===== config.mk =====
export PLATFORM = asap7
export DESIGN_NAME = sonuc_toplayici
export DESIGN_NICKNAME = d
export VERILOG_FILES = /design/src/rtl/sonuc_toplayici_pkg.sv /design/src/rtl/sonuc_toplayici_kelime_fifo.sv /design/src/rtl/sonuc_toplayici.sv
export SDC_FILE = /design/constraint.sdc
export NUM_CORES = 1
export LEC_CHECK = 0
export ABC_AREA = 1
export BUFFER_PORTS_ARGS = -buffer_cell BUFx2_ASAP7_75t_R
export CAP_MARGIN = 20
export CORE_MARGIN = 1.2
export CORE_UTILIZATION = 50
export CORNER = BC
export DETAILED_ROUTE_END_ITERATION = 10
export PLACE_DENSITY = 0.69
export SLEW_MARGIN = 20
export SYNTH_ARGS = -nofsm -noshare
export SYNTH_HDL_FRONTEND = slang
export SYNTH_SLANG_ARGS = --single-unit

===== constraint.sdc =====
# times in ps, capacitances in fF
create_clock -name clk_i -period 565 [get_ports clk_i]
set_clock_uncertainty 20 [all_clocks]
set_input_delay 56.5 -clock clk_i [delete_from_list [all_inputs] [get_ports clk_i]]
set_output_delay 56.5 -clock clk_i [all_outputs]
set_load 2 [all_outputs]

===== src/rtl/sonuc_toplayici_pkg.sv =====
// Shared types and constants for the pipeline result collector.
// State encodings, default frame size and word widths.
package sonuc_toplayici_pkg;

   typedef enum logic [1:0] {
      BOSTA  = 2'd0,
      TOPLA  = 2'd1,
      BOSALT = 2'd2,
      BITTI  = 2'd3
   } durum_t;

   localparam int VARSAYILAN_GENISLIK  = 320;
   localparam int VARSAYILAN_YUKSEKLIK = 240;
   localparam int KELIME_GEN           = 32;
   localparam int FIFO_GIRDI_GEN       = 2 * KELIME_GEN;
   localparam int SAYAC_GEN            = 17;

   // Byte address of word k within the frame buffer.
   function automatic logic [KELIME_GEN-1:0] kelime_adresi(
      input logic [KELIME_GEN-1:0] taban,
      input logic [SAYAC_GEN-1:0]  idx
   );
      return taban + (32'(idx) * 32'd4);
   endfunction

endpackage


===== src/rtl/sonuc_toplayici_kelime_fifo.sv =====
// Synchronous word FIFO holding {address, data} pairs; a push into a full
// FIFO is accepted only when a pop happens on the same edge.
module kelime_fifo
   import sonuc_toplayici_pkg::*;
#(
   parameter int DERINLIK = 8,
   parameter int GEN      = FIFO_GIRDI_GEN
) (
   input  logic           i_clk,
   input  logic           i_rstn,
   input  logic           i_temizle,
   input  logic           i_yaz,
   input  logic           i_oku,
   input  logic [GEN-1:0] i_veri,
   output logic [GEN-1:0] o_veri,
   output logic           o_dolu,
   output logic           o_bos
);

   localparam int AW = $clog2(DERINLIK);

   logic [GEN-1:0] r_bellek [DERINLIK];
   logic [AW-1:0]  r_yaz_ptr;
   logic [AW-1:0]  r_oku_ptr;
   logic [AW:0]    r_sayi;
   logic           w_yaz;
   logic           w_oku;

   assign o_bos  = (r_sayi == '0);
   assign o_dolu = (r_sayi == (AW+1)'(DERINLIK));
   assign w_oku  = i_oku && !o_bos;
   assign w_yaz  = i_yaz && (!o_dolu || w_oku);
   assign o_veri = r_bellek[r_oku_ptr];

   // Pointer and occupancy bookkeeping
   always_ff @(posedge i_clk or negedge i_rstn) begin
      if (!i_rstn) begin
         r_yaz_ptr <= '0;
         r_oku_ptr <= '0;
         r_sayi    <= '0;
      end else if (i_temizle) begin
         r_yaz_ptr <= '0;
         r_oku_ptr <= '0;
         r_sayi    <= '0;
      end else begin
         if (w_yaz) r_yaz_ptr <= r_yaz_ptr + AW'(1'b1);
         if (w_oku) r_oku_ptr <= r_oku_ptr + AW'(1'b1);
         case ({w_yaz, w_oku})
            2'b10:   r_sayi <= r_sayi + (AW+1)'(1'b1);
            2'b01:   r_sayi <= r_sayi - (AW+1)'(1'b1);
            default: r_sayi <= r_sayi;
         endcase
      end
   end

   // Storage array; contents are only meaningful below the occupancy count
   always_ff @(posedge i_clk) begin
      if (w_yaz) r_bellek[r_yaz_ptr] <= i_veri;
   end

endmodule


===== src/rtl/sonuc_toplayici.sv =====
// Pixel stream sink: packs 4 pixels per word and writes them to a frame buffer.
// Optional frame checksum output enabled by the TOPLAYICI_SAGLAMA_EN macro.
module sonuc_toplayici
   import sonuc_toplayici_pkg::*;
#(
   parameter int          GENISLIK      = VARSAYILAN_GENISLIK,
   parameter int          YUKSEKLIK     = VARSAYILAN_YUKSEKLIK,
   parameter int          FIFO_DERINLIK = 8,
   parameter logic [31:0] TABAN_ADRES   = 32'h0000_0000
) (
   input  logic                  clk_i,
   input  logic                  rstn_i,
   input  logic                  baslat_i,
   input  logic                  veri_etkin_i,
   input  logic [7:0]            veri_i,
   output logic                  bellek_istek_o,
   output logic [KELIME_GEN-1:0] bellek_adres_o,
   output logic [KELIME_GEN-1:0] bellek_veri_o,
   input  logic                  bellek_hazir_i,
   output logic                  cerceve_bitti_o,
   output logic                  tasma_o,
   output logic [SAYAC_GEN-1:0]  piksel_sayac_o
`ifdef TOPLAYICI_SAGLAMA_EN
   ,
   output logic [31:0]           saglama_o
`endif
);

   localparam logic [SAYAC_GEN-1:0] PIKSEL_SAYI = SAYAC_GEN'(GENISLIK * YUKSEKLIK);
   localparam logic [SAYAC_GEN-1:0] KELIME_SAYI = SAYAC_GEN'(GENISLIK * YUKSEKLIK / 4);

   durum_t                    r_durum;
   durum_t                    w_sonraki;
   logic [SAYAC_GEN-1:0]      r_sayac;
   logic [SAYAC_GEN-1:0]      r_kelime_idx;
   logic [1:0]                r_slot;
   logic [23:0]               r_paket;
   logic                      r_tasma;
   logic                      w_baslat;
   logic                      w_piksel_al;
   logic                      w_kelime_tamam;
   logic                      w_pop;
   logic                      w_push;
   logic                      w_dolu;
   logic                      w_bos;
   logic [FIFO_GIRDI_GEN-1:0] w_fifo_giris;
   logic [FIFO_GIRDI_GEN-1:0] w_fifo_cikis;

   assign w_baslat       = baslat_i && ((r_durum == BOSTA) || (r_durum == BITTI));
   assign w_piksel_al    = (r_durum == TOPLA) && veri_etkin_i;
   assign w_kelime_tamam = w_piksel_al && (r_slot == 2'd3);
   assign w_pop          = !w_bos && bellek_hazir_i;
   assign w_push         = w_kelime_tamam && (!w_dolu || w_pop);
   assign w_fifo_giris   = {kelime_adresi(TABAN_ADRES, r_kelime_idx), veri_i, r_paket};

   kelime_fifo #(
      .DERINLIK (FIFO_DERINLIK),
      .GEN      (FIFO_GIRDI_GEN)
   ) u_kelime_fifo (
      .i_clk     (clk_i),
      .i_rstn    (rstn_i),
      .i_temizle (w_baslat),
      .i_yaz     (w_push),
      .i_oku     (w_pop),
      .i_veri    (w_fifo_giris),
      .o_veri    (w_fifo_cikis),
      .o_dolu    (w_dolu),
      .o_bos     (w_bos)
   );

   // State register
   always_ff @(posedge clk_i or negedge rstn_i) begin
      if (!rstn_i) r_durum <= BOSTA;
      else         r_durum <= w_sonraki;
   end

   // Next-state logic; the last pixel moves straight to draining so no extra pixel slips in
   always_comb begin
      w_sonraki = r_durum;
      case (r_durum)
         BOSTA:   if (baslat_i) w_sonraki = TOPLA;  else w_sonraki = BOSTA;
         TOPLA:   if (w_piksel_al && (r_sayac == PIKSEL_SAYI - 17'd1)) w_sonraki = BOSALT;
                  else w_sonraki = TOPLA;
         BOSALT:  if (w_bos) w_sonraki = BITTI;     else w_sonraki = BOSALT;
         BITTI:   if (baslat_i) w_sonraki = TOPLA;  else w_sonraki = BITTI;
         default: w_sonraki = BOSTA;
      endcase
   end

   // Pixel counter, pack register, word index and overflow flag
   always_ff @(posedge clk_i or negedge rstn_i) begin
      if (!rstn_i) begin
         r_sayac      <= '0;
         r_kelime_idx <= '0;
         r_slot       <= 2'd0;
         r_paket      <= 24'd0;
         r_tasma      <= 1'b0;
      end else if (w_baslat) begin
         r_sayac      <= '0;
         r_kelime_idx <= '0;
         r_slot       <= 2'd0;
         r_paket      <= 24'd0;
         r_tasma      <= 1'b0;
      end else if (w_piksel_al) begin
         r_sayac <= r_sayac + 17'd1;
         r_slot  <= r_slot + 2'd1;
         case (r_slot)
            2'd0:    r_paket[7:0]   <= veri_i;
            2'd1:    r_paket[15:8]  <= veri_i;
            2'd2:    r_paket[23:16] <= veri_i;
            default: r_paket        <= r_paket;
         endcase
         // A dropped word still takes its address slot
         if (w_kelime_tamam) begin
            if (r_kelime_idx == KELIME_SAYI - 17'd1) r_kelime_idx <= '0;
            else                                      r_kelime_idx <= r_kelime_idx + 17'd1;
            r_tasma <= r_tasma | (w_dolu && !w_pop);
         end
      end
   end

`ifdef TOPLAYICI_SAGLAMA_EN
   logic [31:0] r_saglama;

   // Running sum of accepted pixels
   always_ff @(posedge clk_i or negedge rstn_i) begin
      if (!rstn_i)          r_saglama <= 32'd0;
      else if (w_baslat)    r_saglama <= 32'd0;
      else if (w_piksel_al) r_saglama <= r_saglama + 32'(veri_i);
   end

   assign saglama_o = r_saglama;
`endif

   assign bellek_istek_o  = !w_bos;
   assign bellek_adres_o  = w_bos ? TABAN_ADRES : w_fifo_cikis[63:32];
   assign bellek_veri_o   = w_bos ? 32'd0 : w_fifo_cikis[31:0];
   assign cerceve_bitti_o = (r_durum == BITTI);
   assign tasma_o         = r_tasma;
   assign piksel_sayac_o  = r_sayac;

endmodule


After elaboration in Yosys (flattened, before gate mapping) --
Memories as Yosys holds them, arrays and structs flattened. Cells that the tools add are included.
Word-level totals: register bits 73, RAM bits 392, output and inout bits 84, memories kept 1
Memory list:
- u_kelime_fifo.r_bellek | words 8, width 49, read ports 1, clocked after Yosys merged registers in 0, write ports 1, RTL line sonuc_toplayici_kelime_fifo.sv:22 | logic [GEN-1:0] r_bellek [DERINLIK];
Operators by class: add/subtract/negate cells 7, eq/ne operators 11, muxes and demuxes 31, bitwise gates (word level) 1, reductions and logical operators 30
Operators by type and width (count):
- 17-bit two-way mux | 6
- 32-bit two-way mux | 2
- 24-bit two-way mux | 2
- 17-bit by 1-bit adder with 17-bit output (second input constant) | 2
- 8-bit two-way mux | 3
- 17-bit by 15-bit == test with 1-bit output (second input constant) | 1
- 17-bit == test (second input constant) | 1
- 2-bit nonzero test | 7
- 3-bit two-way mux | 4
- 2-bit == test (second input constant) | 5
- 1-bit logical AND | 9
- 2-bit two-way mux | 4
- 2-bit one-hot mux with 4 select lines | 1
- 4-bit one-hot mux with 2 select lines | 1
- 2-bit AND reduction | 4
- 1-bit two-way mux | 7
- 3-bit by 1-bit adder with 3-bit output (second input constant) | 2
- 2-bit by 1-bit == test with 1-bit output (second input constant) | 3
- 4-bit by 1-bit adder with 4-bit output (second input constant) | 1
- 4-bit == test (second input constant) | 1
- 2-bit zero test | 2
- 4-bit zero test | 1
- 4-bit two-way mux | 1
- 4-bit by 1-bit subtractor with 4-bit output (second input constant) | 1
- 5 further kinds | 9

Logic depth before layout (Yosys ltp) --
Gate-level depths: netlist (run 1).
depth in word-level cells 9, gate-level depth with buffers 10

By module --
From an unflattened synthesis (run 1), not the netlist that was laid out.
Second synthesis, totals: cells, all modules 3123, area total of the unflattened synthesis 411.302 um^2
Modules (own cells, without submodules):
- kelime_fifo | instances 1, cells each 2651, area an instance 351.393 um^2, seq. area each 153.090 um^2
- sonuc_toplayici | instances 1, cells each 472, area an instance 59.909 um^2, seq. area each 23.882 um^2

Least setup slack after synthesis (run 1) --
No wires, ideal clock.
kind reg-to-output, start point register u_kelime_fifo.r_oku_ptr[1], end point output port bellek_veri_o[19], data arrival time 188.9 ps, path slack 299.6 ps, cell stages (with the launch flop) 8, path through DFFASRHQNx1 BUFx2 INVx1 BUFx2 AO21x1 AO21x1 OA211x2 NOR2x1
Between the ends: cells in the longest elaborated chain, start to end 2
Ends and longest elaborated chain:
- start: declaration | RTL line sonuc_toplayici_kelime_fifo.sv:24 | logic [AW-1:0] r_oku_ptr;
- start signal: assignment | RTL line sonuc_toplayici_kelime_fifo.sv:47 | if (w_oku) r_oku_ptr <= r_oku_ptr + AW'(1'b1);
- memory read 8 x 49 bit
- 32-bit two-way mux | RTL line sonuc_toplayici.sv:137 | assign bellek_veri_o = w_bos ? 32'd0 : w_fifo_cikis[31:0];
- end: declaration | RTL line sonuc_toplayici.sv:18 | output logic [KELIME_GEN-1:0] bellek_veri_o,
Every way passes these cells.

Worst setup path after layout (run 1) --
start point register u_kelime_fifo.r_oku_ptr[1], end point output port bellek_adres_o[4]
Between the ends: cells in the longest elaborated chain, start to end 2
Ends and longest elaborated chain:
- memory read 8 x 49 bit
- 32-bit two-way mux | RTL line sonuc_toplayici.sv:136 | assign bellek_adres_o = w_bos ? TABAN_ADRES : w_fifo_cikis[63:32];
- end: declaration | RTL line sonuc_toplayici.sv:17 | output logic [KELIME_GEN-1:0] bellek_adres_o,
Every way passes these cells.

==> reports/metrics.yaml, run 1 <==
status:
  status: "finished clean"
setup_path:
  path_max_fanout: 67
  reg2reg_from: "r_durum[1]$_DFF_PN0_"
  worstPathArrival_ps: 390
  critPathKind: "reg -> out"
  reg2regPathDepth: 8
  cp.required_ps: 489
  timing.rr.end: "u_kelime_fifo.r_bellek[1][22]$_DFFE_PP_"
  cp-end-kind: "primary output"
  ff2ff_setup_slack_ps: 171
  start_kind: "register"
clock_tree:
  h-tree-depth: 1
  clockBufferDepth: 3
  cts_tree: "built"
  post_cts_resized: 0
  clkTransAtPathRegs_ps: 19
  post-cts-setup-buffers: 0
  cts-buffers-inserted: 25
  clock_latency_ps: 74
  cts_hold_buf: 16
  root_buffer: "BUFx8"
  clkSinkCount: 465
sta:
  slew_headroom: 0.3576
  min_period_ps: 466.3
  period_share: 0.8253
  setup_violations: 0
  setup_tns_ps: 0
  finalMaxSlewViolations: 0
  finalHoldViolations: 0
  clock.fmax_mhz: 2145
  tightest_slew_ps: 205.6
  rsz0062_at_grt: "false"
place:
  portBuffers: 81
  gp_congestion: 0.5555
  hpwl_um: 4312
synth:
  synth_cells: 2472
  ys_seq_elements: 465
  yosys_warnings: 1
  yosysSeqAreaShare: 0.4441
  syn_area_um2: 319.7
  synth.distinct_cells: 34
  syn_avg_cell_area_um2: 0.1293
detailed_routing:
  m4_wirelength_um: 684
  drtAntennaViolNets: 0
  m2_length_um: 2742
  routedWlPerCell_um: 2.588
  vias: 21630
  drtIter0Drc: 591
  drc: 0
  dr.pass1.iters: 4
  wirelength_um: 7087
  wl_m3_um: 3520
  viasPerCell: 7.900
pwr:
  p_leak_nw: 176.8
  total_power_mw: 6.299
  ir_drop_mv: 5.784
  p_per_area_mw_per_mm2: 18820
cells_and_area:
  nNetsFinal: 2502
  diodes: 0
  area_growth_pct: 4.661
  mostFrequentLayoutCell: "AO21x1"
  layout_common_cells: "AO21x1 (526), DFFHQNx1 (392), INVx1 (333), NOR2x1 (264), OA21x2 (158)"
  drive_above_1_share: 0.1561
floorplanning:
  start_util: 0.5049
  fp.dieH_um: 27.69
  die-area_um2: 766.6
  ioPinCount: 97
  row_count: 93
  coreArea_um2: 633.2
  die_x_um: 27.69
worst_hold_path:
  hold_class: "in -> reg"
  hold_end: "u_kelime_fifo.r_bellek[0][29]$_DFFE_PP_"
  holdPathStages: 4
  min-delay-start: "veri_i[5]"
global_routing:
  grt_pass1_vias: 19660
  grt_pass1_wl_um: 10740
  globalRoute.totalOverflow: 0
  grtUsageTotal: 0.1081
  grt_max_degree: 101
job:
  maxCapViolations: 0
-- routing by layer --
layer | share of wire | track usage | up-vias
M5 | 0.020 | 0.01357 | 0
M4 | 0.097 | 0.01717 | 109
M6 | 0 | 0 | 0
M2 | 0.39 | 0.2634 | 12230
M3 | 0.50 | 0.2294 | 1203
M7 | 0 | 0 | -
M1 | - | - | 8088
-- worst max-delay path, cell delays in order (launching register included) --
cell,delay [ps]
DFFASRHQNx1,102
INVx2,51
BUFx6f,43
AO21x1,26
AO21x1,15
OA211x2,29
NOR2x1,9
BUFx2,15
-- sequential cells by signal (all words and copies together), names as in the netlist --
signal	count
u_kelime_fifo.r_bellek	392
r_slot	2
piksel_sayac_o	17
u_kelime_fifo.r_sayi	4
r_kelime_idx	17
r_paket	24
tasma_o	1
u_kelime_fifo.r_yaz_ptr	3
u_kelime_fifo.r_oku_ptr	3
r_durum	2
-- metrics by stage --
step                setup WS [ps]  instance area, um^2  cells  hold WS (ps)  utilization
finish                      98.71                334.6   2738         1.664       0.5284
global route                83.42                334.6   2738       0.07624       0.5284
CTS                         100.9                334.5   2736        0.4328       0.5282
detailed placement          181.1                322.7   2676         22.59       0.5096
global placement            179.1                322.3   2674         22.33       0.5089
floorplan                   299.6                323.5   2558         19.60            -
-- worst max path at each step --
stage / startpoint / end / slack [ps]
finish: u_kelime_fifo.r_oku_ptr[1]$_DFFE_PN0P_ / bellek_adres_o[4] / 99
global route: u_kelime_fifo.r_oku_ptr[1]$_DFFE_PN0P_ / bellek_adres_o[4] / 83
CTS: u_kelime_fifo.r_oku_ptr[1]$_DFFE_PN0P_ / bellek_veri_o[18] / 101
detailed placement: u_kelime_fifo.r_oku_ptr[1]$_DFFE_PN0P_ / bellek_veri_o[19] / 181
global placement: u_kelime_fifo.r_oku_ptr[1]$_DFFE_PN0P_ / bellek_adres_o[8] / 179
floorplan: u_kelime_fifo.r_oku_ptr[1]$_DFFE_PN0P_ / bellek_veri_o[19] / 300
-- kinds of logic (layout without fill, tap and decap cells) --
kind of cell / after synthesis / in the layout / synth area share
other: 2 / 88 / 0.0002736
DFF: 465 / 465 / 0.4441
xor gates and xnor gates: 5 / 5 / 0.002508
and+or+nand+nor: 480 / 480 / 0.1378
AOI/OAI and AO/OA: 958 / 958 / 0.3143
buffers and inverters: 561 / 508 / 0.1004
adders and majority gates: 1 / 1 / 0.0006384
-- Yosys cell counts --
library cell,count,area share
AO21x1,526,0.14
DFFHQNx1,392,0.36
INVx1,335,0.046
NOR2x1,266,0.073
BUFx2,191,0.044
OA21x2,158,0.050
OAI21x1,131,0.048
NAND2x1,120,0.033
DFFASRHQNx1,73,0.087
AO221x1,58,0.026
AOI221x1,50,0.032
AND3x1,33,0.0090
BUFx3,24,0.0066
AND2x2,19,0.0052
OA211x2,17,0.0062
AOI21x1,11,0.0040
NAND2x2,8,0.0036
NAND3x1,8,0.0040
NOR3x1,7,0.0035
AOI211x1,6,0.0033
BUFx4f,6,0.0022
BUFx6f,5,0.0023
OR5x1,5,0.0018
AND4x1,4,0.0013
NOR2x2,4,0.0018
OR3x1,3,0.00082
XOR2x2,3,0.0015
OR4x1,2,0.00064
XNOR2x2,2,0.0010
AND5x1,1,0.00036
AO21x2,1,0.00032
FAx1,1,0.00064
TIEHIx1,1,0.00014
TIELOx1,1,0.00014
-- report_power, final --
part           total (mW)  switching [mW]  leakage, nW  internal (mW)
clock network       0.953           0.439         10.4          0.514
registers            2.60           0.450         68.4           2.15
logic                2.74            1.45         98.1           1.29
total                6.30            2.34          177           3.96
-- area by class of cell --
| cell class | count | area, um^2 |
|---|---|---|
| fill | 3294 | 298.6 |
| multi-input combinational | 1444 | 145.8 |
| sequential | 465 | 142.0 |
| inverter | 335 | 14.68 |
| timing repair buffer | 129 | 10.89 |
| clock buffer | 40 | 10.32 |
| tap | 233 | 6.794 |
| tie | 88 | 3.849 |
| clock inverter | 4 | 0.3208 |
No activity file was read; power rests on OpenSTA's default activity.
==> run 2, diff against run 1 <==
--- a/config.mk
+++ b/config.mk
@@ -5,7 +5,7 @@
 export SDC_FILE = /design/constraint.sdc
 export NUM_CORES = 1
 export LEC_CHECK = 0
-export ABC_AREA = 1
+export ABC_AREA = 0
 export BUFFER_PORTS_ARGS = -buffer_cell BUFx2_ASAP7_75t_R
 export CAP_MARGIN = 20
 export CORE_MARGIN = 1.2
==> constraint.sdc (replaced) <==
# times in ps, capacitances in fF
create_clock -name clk_i -period 450 [get_ports clk_i]
set_clock_uncertainty 20 [all_clocks]
set_input_delay 45 -clock clk_i [delete_from_list [all_inputs] [get_ports clk_i]]
set_output_delay 45 -clock clk_i [all_outputs]
set_load 2 [all_outputs]
==> run 2 against run 1 <==
Net effect: the run now ends with hold timing unresolved; die area is 1.8% higher; utilization is 0.11 points lower; sequential share of layout area is 0.81 points lower; cell count is 2.4% higher; wire length is 4.9% lower; total power is 35% higher; via count is 0.30% lower; area after synthesis is 2.0% higher; combinational power is 39% higher; synthesized cell count is 2.1% higher; largest cell class unchanged.
==> reports/metrics.yaml, run 2 <==
status:
  status: "complete, but fails checks"
  violations: "hold timing"
synth:
  netlist.area_leader.share: 0.3506
  synth_area_leaders: "DFFHQNx1 (35%), NAND2x1 (12%), DFFASRHQNx1 (8.5%), OA211x2 (7.7%), OA21x2 (7.0%)"
  yosys-top-cells-count: "NAND2x1 (446), DFFHQNx1 (392), INVx1 (242)"
  ys.flop_type: "DFFHQNx1"
  yosysSeqAreaShare: 0.4355
  yosysMostFrequentCell: "NAND2x1"
  synth_top_cell_by_area: "DFFHQNx1"
  synthArstFlopShare: 0.1570
  synth_cells: 2524
  ys_seq_elements: 465
  syn_area_um2: 326.1
  syn_avg_cell_area_um2: 0.1292
  synth.distinct_cells: 33
  yosys_warnings: 1
place:
  portBuffers: 81
  post-place-ws_ps: 108.5
  hpwl_um: 4136
  gp_congestion: 0.5448
clock_tree:
  post_cts_resized: 0
  cts_hold_buf: 33
  clockBufferDepth: 3
  h-tree-depth: 1
  post-cts-setup-buffers: 0
  clkTransAtPathRegs_ps: 14
  clock_latency_ps: 77
  cts-buffers-inserted: 25
  clkSinkCount: 465
  root_buffer: "BUFx8"
  cts_tree: "built"
setup_path:
  slowest_stage: "DFFASRHQNx1"
  start_kind: "register"
  max_stage_delay_ps: 91
  cp.required_ps: 385
  critPathKind: "reg -> out"
  path_max_fanout: 82
  worstPathArrival_ps: 349
  path_cells: "BUFx24 > NAND2x1 > OA211x2 > OR3x1 > AND3x1 > BUFx2"
  cp-end-kind: "primary output"
floorplanning:
  coreArea_um2: 646.9
  die_x_um: 27.94
  start_util: 0.5040
  ioPinCount: 97
  fp.dieH_um: 27.94
  row_count: 94
  die-area_um2: 780.4
cells_and_area:
  largestRegisters: "u_kelime_fifo.r_bellek (392), r_paket (24)"
  regMostFlops: "u_kelime_fifo.r_bellek"
  nNetsFinal: 2563
  largest_register_ffs: 392
  mostFrequentLayoutCell: "NAND2x1"
  diodes: 0
  area_growth_pct: 4.623
  layout_common_cells: "NAND2x1 (446), DFFHQNx1 (392), INVx1 (242), OA21x2 (225), OA211x2 (216)"
  drive_above_1_share: 0.3341
detailed_routing:
  drtIter0Drc: 476
  dr.pass1.iters: 4
  wirelength_um: 6737
  viasPerCell: 7.691
  vias: 21570
  drc: 0
  routedWlPerCell_um: 2.403
  drtAntennaViolNets: 0
sta:
  finalMaxSlewViolations: 0
  period_share: 0.9202
  min_period_ps: 414.1
  holdWs_ps: -1.575
  slew_headroom: 0.2937
  fin_ws_ps: 35.89
  setup_tns_ps: 0
  tightest_slew_ps: 226.0
  rsz0062_at_grt: "false"
  setup_violations: 0
  clock.fmax_mhz: 2415
  finalHoldViolations: 3
job:
  maxCapViolations: 0
global_routing:
  grtUsageTotal: 0.09994
  grt_pass1_vias: 19540
  grt_max_degree: 124
  grt_pass1_wl_um: 10320
  globalRoute.totalOverflow: 0
pwr:
  ir_drop_mv: 8.701
  p_leak_nw: 210.0
  p_per_area_mw_per_mm2: 24860
  total_power_mw: 8.481
worst_hold_path:
  hold_class: "in -> async"
[run 2: layout make-up]
class                           instances  area [um^2]
Tap cell                              236        6.882
Clock inverter                         10       0.8165
Clock buffer                           36        9.142
Tie cell                               88        3.849
Fill cell                            3277        305.8
Timing Repair Buffer                  152        13.37
Inverter                              243        10.66
Multi-Input combinational cell       1574        154.4
Sequential cell                       465        142.0
[run 2: worst paths after layout]
kind | startpoint | end | slack [ps] | cells past startpoint
max reg2reg | r_slot[1]$_DFFE_PN0P_ | u_kelime_fifo.r_bellek[1][37]$_DFFE_PP_ | 96 | 5
max in group asynchronous | rstn_i | r_slot[0]$_DFFE_PN0P_ | 350 | 3
min in group clk_i | veri_etkin_i | piksel_sayac_o[2]$_DFFE_PN0P_ | 3 | 5
max | u_kelime_fifo.r_oku_ptr[0]$_DFFE_PN0P_ | bellek_adres_o[9] | 36 | 6
min reg2reg | u_kelime_fifo.r_bellek[0][12]$_DFFE_PP_ | u_kelime_fifo.r_bellek[0][12]$_DFFE_PP_ | 16 | 1
min | rstn_i | r_kelime_idx[3]$_DFFE_PN0P_ | -2 | 2
[run 2: critical path, delay by kind of cell, from the launching register on]
family | cells | cell delay (ps)
AOI/OAI and AO/OA | 1 | 23
buffers and inverters | 2 | 60
DFF | 1 | 91
and+or+nand+nor | 3 | 60
[run 2: cells by family (layout without fill, tap and decap cells)]
| logic type | count (synthesis) | count (layout) | share of synthesized area |
|---|---|---|---|
| AND/OR/NAND/NOR | 897 | 897 | 0.2446 |
| AO/OA/AOI/OAI | 659 | 659 | 0.2188 |
| buffers and inverters | 483 | 441 | 0.09194 |
| flip-flops | 465 | 465 | 0.4355 |
| XOR/XNOR | 17 | 17 | 0.008362 |
| other | 2 | 88 | 0.0002683 |
| adder cells (fa/ha/maj) | 1 | 1 | 0.0006260 |
[run 2: per-stage QoR]
stage | util | area (um^2) | std cells
floorplan | - | 329.8 | 2610
global placement | 0.5081 | 328.7 | 2724
detailed placement | 0.5081 | 328.7 | 2724
CTS | 0.5272 | 341.1 | 2803
global route | 0.5273 | 341.1 | 2804
finish | 0.5273 | 341.1 | 2804
[run 2: power breakdown]
group          total (mW)  leakage, nW  internal [mW]  switching [mW]
Clock                1.14         9.56          0.581           0.559
Sequential           3.54         66.2           2.90           0.647
Combinational        3.80          134           2.07            1.72
[run 2: layer usage]
layer | GRT usage | wire length, um | up-vias
M7 | 0 | 0 | -
M6 | 0 | 0 | 0
M5 | 0.01386 | 142 | 4
M4 | 0.01480 | 536 | 140
M3 | 0.2209 | 3490 | 1067
M2 | 0.2321 | 2567 | 12120
M1 | - | - | 8233
==> run 3, diff against run 2 <==
--- a/config.mk
+++ b/config.mk
@@ -6,13 +6,13 @@
 export NUM_CORES = 1
 export LEC_CHECK = 0
 export ABC_AREA = 0
-export BUFFER_PORTS_ARGS = -buffer_cell BUFx2_ASAP7_75t_R
 export CAP_MARGIN = 20
-export CORE_MARGIN = 1.2
 export CORE_UTILIZATION = 50
 export CORNER = BC
 export DETAILED_ROUTE_END_ITERATION = 10
-export PLACE_DENSITY = 0.69
+export DONT_BUFFER_PORTS = 1
+export PLACE_DENSITY = 0.68
+export SKIP_CTS_REPAIR_TIMING = 1
 export SLEW_MARGIN = 20
 export SYNTH_ARGS = -nofsm -noshare
 export SYNTH_HDL_FRONTEND = slang
==> run 3 against run 2 <==
Net effect: the flow now finishes without violations; critical path depth shrank 1; sequential cell count is the same; clock power is essentially flat; design area is 1.4% lower; wire length about the same; total power shrank 2.7%; cell count down 2.2%.
==> reports/metrics.yaml, run 3 (synthesis gave the netlist of run 2 again) <==
sta:
  holdWs_ps: 2.395
  period_share: 0.9248
  clock.fmax_mhz: 2403
  setup_violations: 0
  slew_headroom: 0.3492
  rsz0062_at_grt: "false"
  finalHoldViolations: 0
  min_period_ps: 416.2
  finalMaxSlewViolations: 0
  tightest_slew_ps: 208.3
  setup_tns_ps: 0
global_routing:
  grtUsageTotal: 0.1015
  globalRoute.totalOverflow: 0
  grt_pass1_wl_um: 10090
  grt_max_degree: 132
  grt_pass1_vias: 18760
floorplanning:
  start_util: 0.5040
  ioPinCount: 97
  fp.dieH_um: 27.54
  die_x_um: 27.54
  row_count: 94
  die-area_um2: 758.2
  coreArea_um2: 646.9
detailed_routing:
  drc: 0
  drtAntennaViolNets: 0
  routedWlPerCell_um: 2.455
  vias: 21280
  m4_wirelength_um: 610
  viasPerCell: 7.759
  wl_m3_um: 3420
  m2_length_um: 2585
  dr.pass1.iters: 4
  drtIter0Drc: 577
  wirelength_um: 6735
cells_and_area:
  mostFrequentLayoutCell: "NAND2x1"
  drive_above_1_share: 0.3183
  largest_register_ffs: 392
  area_growth_pct: 3.148
  regMostFlops: "u_kelime_fifo.r_bellek"
  fillers: 3207
  layout_common_cells: "NAND2x1 (446), DFFHQNx1 (392), INVx1 (241), OA21x2 (225), OA211x2 (216)"
  nNetsFinal: 2503
  diodes: 0
  largestRegisters: "u_kelime_fifo.r_bellek (392), r_paket (24)"
clock_tree:
  clock_latency_ps: 76
  root_buffer: "BUFx8"
  clkTransAtPathRegs_ps: 16
  cts-buffers-inserted: 25
  clockBufferDepth: 3
  h-tree-depth: 1
  cts_tree: "built"
  clkSinkCount: 465
setup_path:
  cp.required_ps: 385
  start_kind: "register"
  cp-end-kind: "primary output"
  reg2regPathDepth: 5
  slowest_stage: "DFFASRHQNx1"
  max_stage_delay_ps: 72
  path_max_fanout: 131
  path_cells: "BUFx24 > NAND2x1 > OA211x2 > OR3x1 > AND3x1"
  crit_family: "simple AND/OR/NAND/NOR gates"
  worstPathArrival_ps: 351
  critical_path_depth: 5
  cp.buffers_inverters: 1
  critPathKind: "reg -> out"
job:
  maxCapViolations: 0
place:
  hpwl_um: 4064
  portBuffers: 0
  gp_congestion: 0.5505
worst_hold_path:
  hold_class: "in -> async"
pwr:
  p_leak_nw: 206.6
  ir_drop_mv: 7.192
  p_per_area_mw_per_mm2: 24530
status:
  status: "finished clean"
-- run 3: layer usage --
layer	vias up	share of wire	track usage
M1	8112	-	-
M6	0	0	0
M7	-	0	0
M5	0	0.018	0.01164
M3	1079	0.51	0.2168
M4	118	0.091	0.02191
M2	11980	0.38	0.2418
-- run 3: final cells by class --
cell class / instances / area (um^2) / share of cell area
clock buffers: 36 / 9.083 / 0.02701
clock inverters: 9 / 0.9331 / 0.002775
repair buffers: 92 / 8.500 / 0.02527
inverters: 243 / 10.66 / 0.03169
flip-flops and latches: 465 / 142.0 / 0.4222
well taps: 236 / 6.882 / 0.02046
tie cells: 88 / 3.849 / 0.01144
multi-input cells: 1574 / 154.4 / 0.4592
-- run 3: per-stage QoR --
step | cells | worst slack (ps) | power (mW) | area (um^2) | utilization
floorplan | 2610 | 186.3 | 6.802 | 329.8 | -
global placement | 2643 | 121.4 | 7.079 | 322.1 | 0.4979
detailed placement | 2643 | 117.0 | 7.120 | 322.1 | 0.4979
CTS | 2688 | 52.98 | 8.220 | 332.1 | 0.5134
global route | 2743 | 8.254 | 8.512 | 336.3 | 0.5199
finish | 2743 | 33.85 | 8.249 | 336.3 | 0.5199
-- run 3: worst paths after layout --
path,slack [ps],startpoint,to
max,34,u_kelime_fifo.r_oku_ptr[0]$_DFFE_PN0P_,bellek_adres_o[8]
min,2,rstn_i,piksel_sayac_o[4]$_DFFE_PN0P_
max reg2reg,103,r_durum[1]$_DFF_PN0_,u_kelime_fifo.r_bellek[2][21]$_DFFE_PP_
min reg2reg,17,u_kelime_fifo.r_bellek[2][9]$_DFFE_PP_,u_kelime_fifo.r_bellek[2][9]$_DFFE_PP_
max in group asynchronous,349,rstn_i,r_kelime_idx[5]$_DFFE_PN0P_
min in group clk_i,4,baslat_i,u_kelime_fifo.r_yaz_ptr[0]$_DFFE_PN0P_
-- run 3: worst min-delay path, delay by kind of cell --
kind / cells / cell delay, ps
buffers and inverters: 5 / 74
-- run 3: power breakdown --
| part | switching, mW | total [mW] | internal, mW | leakage, nW |
|---|---|---|---|---|
| Clock | 0.560 | 1.13 | 0.571 | 9.43 |
| Sequential | 0.645 | 3.54 | 2.89 | 66.2 |
| Combinational | 1.68 | 3.58 | 1.90 | 131 |
| Total | 2.89 | 8.25 | 5.36 | 207 |
